==> config.mk <==
export PLATFORM = ihp-sg13g2
export DESIGN_NAME = clock_div_prog
export DESIGN_NICKNAME = d
export VERILOG_FILES = /design/src/rtl/clk_div_pkg.sv /design/src/rtl/clk_div_reload_ctrl.sv /design/src/rtl/clock_div_prog.sv
export SDC_FILE = /design/constraint.sdc
export NUM_CORES = 1
export LEC_CHECK = 0
export BUFFER_PORTS_ARGS = -buffer_cell sg13g2_buf_2
export CAP_MARGIN = 20
export CELL_PAD_IN_SITES_DETAIL_PLACEMENT = 0
export CELL_PAD_IN_SITES_GLOBAL_PLACEMENT = 1
export CORE_MARGIN = 24
export CORE_UTILIZATION = 30
export DETAILED_ROUTE_END_ITERATION = 12
export GPL_TIMING_DRIVEN = 0
export PLACE_DENSITY_LB_ADDON = 0.1
export SKIP_CTS_REPAIR_TIMING = 1
export SYNTH_ARGS = -nofsm -noshare
export SYNTH_HDL_FRONTEND = slang
export SYNTH_SLANG_ARGS = --single-unit
export TNS_END_PERCENT = 10
==> constraint.sdc <==
create_clock -name INPUT_CLK -period 2.4 [get_ports INPUT_CLK]
set_input_delay 0.72 -clock INPUT_CLK [delete_from_list [all_inputs] [get_ports INPUT_CLK]]
set_output_delay 0.72 -clock INPUT_CLK [all_outputs]
set_load 0.02 [all_outputs]
==> src/rtl/clk_div_pkg.sv <==
// Shared types and helpers for the programmable clock divider.
// Optional duty-cycle control is enabled with CLK_DIV_DUTY_EN.
package clk_div_pkg;

  typedef enum logic [1:0] {
    IDLE  = 2'd0,
    RUN   = 2'd1,
    DRAIN = 2'd2
  } state_t;

  localparam int CNT_W_DEF = 16;

  function automatic logic [31:0] clamp_div(input logic [31:0] n);
    return (n < 32'd2) ? 32'd2 : n;
  endfunction

  function automatic logic [31:0] default_high(input logic [31:0] n);
    return (n >> 1) + {31'd0, n[0]};
  endfunction

  // High time must leave at least one low cycle and one high cycle.
  function automatic logic [31:0] clamp_high(input logic [31:0] h, input logic [31:0] n);
    if (h < 32'd1)           return 32'd1;
    else if (h > n - 32'd1)  return n - 32'd1;
    else                     return h;
  endfunction

endpackage

==> src/rtl/clk_div_reload_ctrl.sv <==
// Pending-ratio register, clamp and acknowledge for the clock divider.
// Under CLK_DIV_DUTY_EN the high time is captured and applied with the ratio.
module clk_div_reload_ctrl
  import clk_div_pkg::*;
#(
  parameter int CNT_W       = CNT_W_DEF,
  parameter int DEFAULT_DIV = 2
) (
  input  logic             i_clk,
  input  logic             i_rst,
  input  logic             i_load,
  input  logic [CNT_W-1:0] i_div,
`ifdef CLK_DIV_DUTY_EN
  input  logic [CNT_W-1:0] i_high,
`endif
  input  logic             i_apply,
  output logic             o_ack,
  output logic [CNT_W-1:0] o_div,
  output logic [CNT_W-1:0] o_high
);

  localparam logic [CNT_W-1:0] DEF_N = CNT_W'(DEFAULT_DIV);
  localparam logic [CNT_W-1:0] DEF_H = CNT_W'(default_high(32'(DEFAULT_DIV)));

  logic [CNT_W-1:0] r_pend_div, r_pend_high, r_div, r_high;
  logic             r_pend_vld, r_ack;
  logic [CNT_W-1:0] w_cap_div, w_cap_high, w_new_div, w_new_high;
  logic             w_new_vld;

  assign w_cap_div  = CNT_W'(clamp_div(32'(i_div)));
`ifdef CLK_DIV_DUTY_EN
  assign w_cap_high = CNT_W'(clamp_high(32'(i_high), 32'(w_cap_div)));
`else
  assign w_cap_high = CNT_W'(default_high(32'(w_cap_div)));
`endif

  // A load coinciding with the apply strobe bypasses the pending register.
  assign w_new_vld  = i_load | r_pend_vld;
  assign w_new_div  = i_load ? w_cap_div  : r_pend_div;
  assign w_new_high = i_load ? w_cap_high : r_pend_high;

  always_ff @(posedge i_clk or posedge i_rst) begin
    if (i_rst) begin
      r_pend_div  <= DEF_N;
      r_pend_high <= DEF_H;
      r_pend_vld  <= 1'b0;
      r_div       <= DEF_N;
      r_high      <= DEF_H;
      r_ack       <= 1'b0;
    end else begin
      r_ack <= 1'b0;
      if (i_apply && w_new_vld) begin
        r_div      <= w_new_div;
        r_high     <= w_new_high;
        r_ack      <= 1'b1;
        r_pend_vld <= 1'b0;
      end else if (i_load) begin
        r_pend_div  <= w_cap_div;
        r_pend_high <= w_cap_high;
        r_pend_vld  <= 1'b1;
      end
    end
  end

  assign o_ack  = r_ack;
  assign o_div  = r_div;
  assign o_high = r_high;

endmodule

==> src/rtl/clock_div_prog.sv <==
// Runtime-programmable integer clock divider with glitch-free reload and drain.
// Defining CLK_DIV_DUTY_EN adds the HIGH_CYCLES port for programmable duty.
module clock_div_prog
  import clk_div_pkg::*;
#(
  parameter int CNT_W       = CNT_W_DEF,
  parameter int DEFAULT_DIV = 2
) (
  input  logic             INPUT_CLK,
  input  logic             RST,
  input  logic             EN,
  input  logic [CNT_W-1:0] DIV_VALUE,
  input  logic             DIV_LOAD,
`ifdef CLK_DIV_DUTY_EN
  input  logic [CNT_W-1:0] HIGH_CYCLES,
`endif
  output logic             DIV_ACK,
  output logic [CNT_W-1:0] ACTIVE_DIV,
  output logic             OUTPUT_CLK,
  output logic             OUTPUT_TICK
);

  state_t           r_state, w_state_nxt;
  logic [CNT_W-1:0] r_cnt, w_cnt_nxt, w_div, w_high, w_cnt_inc;
  logic             r_clk, w_clk_nxt, r_tick, w_tick_nxt;
  logic             w_wrap, w_apply;

  assign w_cnt_inc = r_cnt + CNT_W'(1);
  assign w_wrap    = (r_state != IDLE) && (r_cnt == w_div - CNT_W'(1));
  assign w_apply   = (r_state == IDLE) || w_wrap;

  clk_div_reload_ctrl #(
    .CNT_W       (CNT_W),
    .DEFAULT_DIV (DEFAULT_DIV)
  ) u_reload (
    .i_clk   (INPUT_CLK),
    .i_rst   (RST),
    .i_load  (DIV_LOAD),
    .i_div   (DIV_VALUE),
`ifdef CLK_DIV_DUTY_EN
    .i_high  (HIGH_CYCLES),
`endif
    .i_apply (w_apply),
    .o_ack   (DIV_ACK),
    .o_div   (w_div),
    .o_high  (w_high)
  );

  always_ff @(posedge INPUT_CLK or posedge RST) begin
    if (RST) begin
      r_state <= IDLE;
      r_cnt   <= '0;
      r_clk   <= 1'b0;
      r_tick  <= 1'b0;
    end else begin
      r_state <= w_state_nxt;
      r_cnt   <= w_cnt_nxt;
      r_clk   <= w_clk_nxt;
      r_tick  <= w_tick_nxt;
    end
  end

  // RUN and DRAIN count identically; EN only matters at the period wrap.
  always_comb begin
    w_state_nxt = r_state;
    w_cnt_nxt   = r_cnt;
    w_clk_nxt   = r_clk;
    w_tick_nxt  = 1'b0;
    unique case (r_state)
      IDLE: begin
        w_cnt_nxt = '0;
        w_clk_nxt = 1'b0;
        if (EN) begin
          w_state_nxt = RUN;
          w_clk_nxt   = 1'b1;
          w_tick_nxt  = 1'b1;
        end
      end
      RUN, DRAIN: begin
        if (w_wrap) begin
          w_cnt_nxt   = '0;
          w_state_nxt = EN ? RUN : IDLE;
          w_clk_nxt   = EN;
          w_tick_nxt  = EN;
        end else begin
          w_cnt_nxt   = w_cnt_inc;
          w_clk_nxt   = (w_cnt_inc < w_high);
          w_state_nxt = EN ? RUN : DRAIN;
        end
      end
      default: begin
        w_state_nxt = IDLE;
        w_cnt_nxt   = '0;
        w_clk_nxt   = 1'b0;
      end
    endcase
  end

  assign ACTIVE_DIV  = w_div;
  assign OUTPUT_CLK  = r_clk;
  assign OUTPUT_TICK = r_tick;

endmodule

==> results.cfg, run 1 <==
[final_layout]
final_util_pct = 35.57
antenna_cells = 0
synthToLayoutAreaGrowth_pct = 16.32
drive_gt1_share_pct = 14.45
fill_cells = 1965
fin_cells = 623
fin_nets = 635

[synthesis]
synth-seq-cells = 86
synthFlopType = dfrbpq_1
ys_types = 35
synth_comb_area_leader = simple AND/OR/NAND/NOR gates
synth.cell_area_mm2 = 0.009417
muxShareOfSynthArea_pct = 13.87
synth_xor_area_share_pct = 7.091
netlist_instances = 526
synth_nets = 546
synthSimpleGateAreaFrac_pct = 18.67
syn_avg_cell_area_um2 = 17.90
ys_warn_count = 1
ys_seq_area_share_pct = 44.74
synth_compound_area_share_pct = 8.341

[timing]
final_period_minus_worst_setup_slack_ns = 2.270
fmax_mhz = 440.5
fin_hold_ws_ns = 0.3072
finalCritPeriodShare_pct = 94.59
worst_pin_slew_ns = 0.3076
fin_ws_ns = 0.1299
max-slew-margin-rel_pct = 87.73
drv_fanout = 1
fin_skew_ns = 0.009821
hold_viol = 0
final_max_slew_viol_count = 0
setup_viol_count_final = 0

[setup_path]
r2r-start = r_cnt[0]$_DFF_PP0_
worstPathArrival_ns = 2.46
worst_ep_required_time_ns = 2.59
setup.worst_path.start = r_cnt[0]$_DFF_PP0_
cp_max_fo = 8
critPathCaptureType = flip-flop
cp-start-kind = flip-flop
path_class = flip-flop to flip-flop

[hold_path]
hold_path.class = flip-flop to flip-flop
worstHoldStart = u_reload.r_pend_high[13]$_DFFE_PP0N_

[global_route]
grt_max_degree = 17
grt_pass1_wl_um = 31690
grt_antenna_before_repair = 0
overflow = 0
track_usage_pct = 5.647
grt_pass1_vias = 4358

[floorplan]
fp-row-count = 46
die_area_mm2 = 0.05070
initial_core_util_pct = 30.58
die_w_um = 225.2
die_y_um = 225.2
ios = 39
coreArea_mm2 = 0.03080
nWellTaps = 0

[drt]
drc_errors = 0
vias = 4085
viasPerCell = 6.557
wl_per_cell_um = 33.88
wl_metal3_um = 9414
finalWirelength_um = 21110
metal4_wirelength_um = 156
wl_metal2_um = 11540
drt-initial-drc-count = 177
drt-pass1-iter-count = 4
drtAntennaViolNets = 0

[power]
vdd_drop_max_mv = 11.85
power.leakage_nw = 1309
power_density_mw_per_mm2 = 470.6
p_total_mw = 5.154

[run_status]
violations = max-fanout violations
status = finished, violations left

[placement]
placed_cells = 595
gp_congestion = 0.4703
dp_slack_ns = -0.8458
dpl.hpwl_um = 16580
port_buffers = 30

[clock_tree]
htreeDepth = 4
clk_pin_slew_ns = 0.03
clock_sinks = 86
clk_path_buf_depth = 2
cts-root-buf = buf_8
clk_latency_ns = 0.30
cts-buffers-inserted = 17
tritoncts = done

[job]
maxCapViolCount = 0
## cell usage in the layout (no fill, tap or decap), types with 2 or more instances in the layout
| cell type | instances |
|---|---|
| or2_1 | 6 |
| and3_1 | 2 |
| nor3_1 | 21 |
| mux2_1 | 72 |
| buf_8 | 11 |
| buf_4 | 6 |
| nand3_1 | 20 |
| a21o_1 | 20 |
| and2_1 | 6 |
| a22oi_1 | 6 |
| nor4_1 | 5 |
| nor2_1 | 50 |
| dfrbpq_2 | 3 |
| nor2b_1 | 13 |
| nor3_2 | 2 |
| or3_1 | 5 |
| or4_1 | 3 |
| inv_1 | 25 |
| nor4_2 | 4 |
| nand2_1 | 22 |
| and4_1 | 6 |
| xor2_1 | 20 |
| nand2b_1 | 7 |
| buf_1 | 56 |
| a21oi_1 | 25 |
| nand4_1 | 9 |
| buf_16 | 21 |
| a221oi_1 | 8 |
| nand3b_1 | 5 |
| dfrbpq_1 | 83 |
| buf_2 | 38 |
| xnor2_1 | 26 |
| o21ai_1 | 12 |
## stage by stage
stage,setup TNS [ns],instance area [um^2]
floorplan,0,9419
global placement,-0.03243,9691
detailed placement,-36.21,9974
CTS,-37.31,10780
global route,-0.02148,10950
finish,0,10950
## cells in the mapped netlist (all sizes together), types with 3 or more instances
cell type  count  area share [%]
a21o          21             2.9
a21oi         25             2.4
a221oi         8             1.2
a22oi          6            0.69
and2           7            0.67
and4           7             1.1
buf           45             6.4
dfrbpq        86              45
inv           16            0.92
mux2          72              14
nand2         22             1.7
nand2b         8            0.83
nand3         20             1.9
nand3b         5            0.67
nand4          9             1.0
nor2          50             3.9
nor2b         13             1.3
nor3          23             2.4
nor4           9             1.3
o21ai         12             1.2
or2            6            0.58
or3            5            0.67
or4            3            0.46
xnor2         26             4.0
xor2          20             3.1
## worst max-delay path, cell delays in order, from the launching register on
cell and delay [ns]:
dfrbpq_1 0.17, buf_2 0.08, buf_4 0.11, and2_2 0.14, a21oi_1 0.07, or3_1 0.15, nor4_2 0.24, and4_2 0.26
a21o_2 0.13, buf_8 0.07, buf_4 0.11, or2_1 0.08, buf_4 0.10, buf_16 0.07, buf_8 0.08, buf_16 0.07
buf_4 0.10, a21o_1 0.11
## power breakdown
part / total (mW) / internal [mW] / switching [mW]
clock: 1.50 / 1.01 / 0.485
sequential: 2.56 / 2.36 / 0.194
combinational: 1.10 / 0.590 / 0.511
total: 5.15 / 3.96 / 1.19
## routing by layer
metal	track usage, %	up-vias	share of wire, %
Metal1	-	2086	-
Metal4	0	0	0.74
Metal2	13.86	1953	55
Metal5	0	-	0
Metal3	9.204	46	45
## logic make-up (layout without fill, tap and decap cells)
logic type | after synthesis | in the layout
AO/OA/AOI/OAI | 72 | 72
AND/OR/NAND/NOR | 189 | 189
XOR/XNOR | 46 | 46
multiplexers | 72 | 72
buffers and inverters | 61 | 158
flip-flops | 86 | 86
## final cells by class
| type | count | area (um^2) | share of cell area (%) |
|---|---|---|---|
| Multi-Input combinational cell | 379 | 4541 | 41.46 |
| Sequential cell | 86 | 4218 | 38.51 |
| Clock buffer | 17 | 749.3 | 6.841 |
| Timing Repair Buffer | 71 | 709.4 | 6.477 |
| Buffer | 44 | 591.5 | 5.400 |
| Inverter | 16 | 88.91 | 0.8117 |
| Clock inverter | 10 | 54.43 | 0.4969 |
## state kept, by name (all words and copies together) (netlist names)
name	count
u_reload.r_pend_high	16
u_reload.r_pend_vld	1
OUTPUT_TICK	1
u_reload.o_ack	1
OUTPUT_CLK	1
u_reload.o_high	16
r_state	2
r_cnt	16
u_reload.r_pend_div	16
u_reload.o_div	16
## worst paths after layout
kind	end	slack (ns)	cells after the start
max	u_reload.r_pend_high[3]$_DFFE_PP0N_	0.13	17
min	u_reload.r_pend_high[13]$_DFFE_PP0N_	0.31	1
max reg2reg	u_reload.r_pend_high[3]$_DFFE_PP0N_	0.13	17
min reg2reg	u_reload.r_pend_high[13]$_DFFE_PP0N_	0.31	1
max in group asynchronous	u_reload.r_pend_div[12]$_DFFE_PP0N_	0.78	6
min in group asynchronous	u_reload.o_div[5]$_DFFE_PP0P_	1.01	4
Power figures use the tool's default switching activity.
==> run 2: changes to the inputs <==
==> constraint.sdc (replaced) <==
create_clock -name INPUT_CLK -period 2.4 [get_ports INPUT_CLK]
set_input_delay 0.12 -clock INPUT_CLK [delete_from_list [all_inputs] [get_ports INPUT_CLK]]
set_output_delay 0.12 -clock INPUT_CLK [all_outputs]
set_load 0.02 [all_outputs]
==> run 2 against run 1 <==
Compared with the run above:
- the run still ends with max-fanout violations unresolved
- hold slack got worse by 0.26 ns
- clock skew fell by 0.0065 ns
- via count fell by 2.0%
- combinational power barely moved
==> results.cfg, run 2 (synthesis gave the netlist of run 1 again) <==
[setup_path]
critical_path.top_delay_family = buffers and inverters
worst_ep_required_time_ns = 2.58
crit_top_cell = buf_4
crit_chain = or3_1 -> nor4_2 -> buf_2 -> buf_2 -> nand3_1 -> a22oi_1 -> and4_2 -> a21o_2 -> buf_8 -> buf_4 -> or2_1 -> buf_4 -> buf_16 -> buf_8 -> buf_16 -> buf_4 -> a21o_1
critPathCaptureType = flip-flop
path_class = flip-flop to flip-flop
crit_cells = 17
slowest_delay_ns = 0.23
cp-start-kind = flip-flop
cp_max_fo = 8
r2r_cells = 17
worstPathArrival_ns = 2.43
path_buf_inv = 9
cpMaxStageDelayCell = and4_2

[clock_tree]
clk_pin_slew_ns = 0.03
cts-buffers-inserted = 17
cts-root-buf = buf_8
htreeDepth = 4
clk_latency_ns = 0.30
clock_sinks = 86
clk_path_buf_depth = 2
tritoncts = done

[hold_path]
hold_path.class = primary input to flip-flop
min_path_cells = 2

[placement]
port_buffers = 30
post_dp_cell_area_mm2 = 0.009972
dp_slack_ns = -0.8707
gp_congestion = 0.4710
dpl.hpwl_um = 16290

[timing]
max-slew-margin-rel_pct = 87.30
fin_skew_ns = 0.003362
setup_viol_count_final = 0
setup_tns_ns = 0
worst_pin_slew_ns = 0.3185
fin_ws_ns = 0.1548
final_period_minus_worst_setup_slack_ns = 2.245
final_max_slew_viol_count = 0
finalCritPeriodShare_pct = 93.55
grt_setup_unrepaired = yes
fmax_mhz = 445.4
drv_fanout = 1
hold_viol = 0

[global_route]
overflow = 0
grt_pass1_wl_um = 30840
grt_pass1_vias = 4374
grt_max_degree = 17
grt_antenna_before_repair = 0
track_usage_pct = 5.524

[floorplan]
die_area_mm2 = 0.05070
die_y_um = 225.2
initial_core_util_pct = 30.58
die_w_um = 225.2
ios = 39
fp-row-count = 46
coreArea_mm2 = 0.03080
nWellTaps = 0

[final_layout]
fin_area_mm2 = 0.01096
fin_nets = 637
antenna_cells = 0
synthToLayoutAreaGrowth_pct = 16.42
final_common_cell = dfrbpq_1
drive_gt1_share_pct = 14.08
final_cell_mix = dfrbpq_1 (84), mux2_1 (72), buf_1 (57)

[drt]
drt-pass1-iter-count = 4
finalWirelength_um = 20670
viasPerCell = 6.405
drt-initial-drc-count = 140
vias = 4003
drc_errors = 0
drtAntennaViolNets = 0
wl_per_cell_um = 33.07

[run_status]
violations = max-fanout violations
status = finished, violations left

[power]
p_total_mw = 5.144
vdd_drop_max_mv = 5.211
power.leakage_nw = 1312
power_density_mw_per_mm2 = 469.3

[job]
maxCapViolCount = 0
## run 2: power breakdown
group	switching (mW)	internal, mW	total, mW
Sequential	0.195	2.36	2.56
Clock	0.487	1.01	1.50
Combinational	0.502	0.587	1.09
## run 2: through the flow
| step | utilization, % | hold WS, ns | cells |
|---|---|---|---|
| 6_report | 35.60 | 0.04821 | 625 |
| 5_1_grt | 35.60 | 0.02740 | 625 |
| 4_1_cts | 34.99 | -0.04737 | 622 |
| 3_5_place_dp | 32.38 | 0.2718 | 595 |
| 3_3_place_gp | 31.46 | 0.2720 | 556 |
| 2_1_floorplan | - | 0.1759 | 526 |
## run 2: worst paths after layout
kind	start	end	slack, ns
setup / recovery	u_reload.o_div[5]$_DFFE_PP0P_	u_reload.r_pend_high[3]$_DFFE_PP0N_	0.15
hold / removal	DIV_VALUE[7]	u_reload.r_pend_div[7]$_DFFE_PP0N_	0.05
setup reg to reg	u_reload.o_div[5]$_DFFE_PP0P_	u_reload.r_pend_high[3]$_DFFE_PP0N_	0.15
hold reg to reg	u_reload.r_pend_high[12]$_DFFE_PP0N_	u_reload.r_pend_high[12]$_DFFE_PP0N_	0.31
max in group asynchronous	RST	u_reload.r_pend_div[0]$_DFFE_PP0N_	1.23
min in group asynchronous	RST	u_reload.r_pend_high[9]$_DFFE_PP0N_	0.35
## run 2: metal layers
layer,vias to the layer above,share of wire (%),GRT usage (%),wire (um)
Metal2,1863,52,12.95,10730
Metal5,-,0,0,0
Metal4,0,1.9,0.1032,385
Metal1,2096,-,-,-
Metal3,44,46,9.399,9555
## run 2: layout make-up
cell class | instances | area (um^2)
multi-input combinational | 379 | 4541
timing repair buffer | 73 | 722.1
buffer | 44 | 591.5
sequential | 86 | 4217
fill | 1948 | 19840
clock inverter | 10 | 54.43
clock buffer | 17 | 749.3
inverter | 16 | 87.09
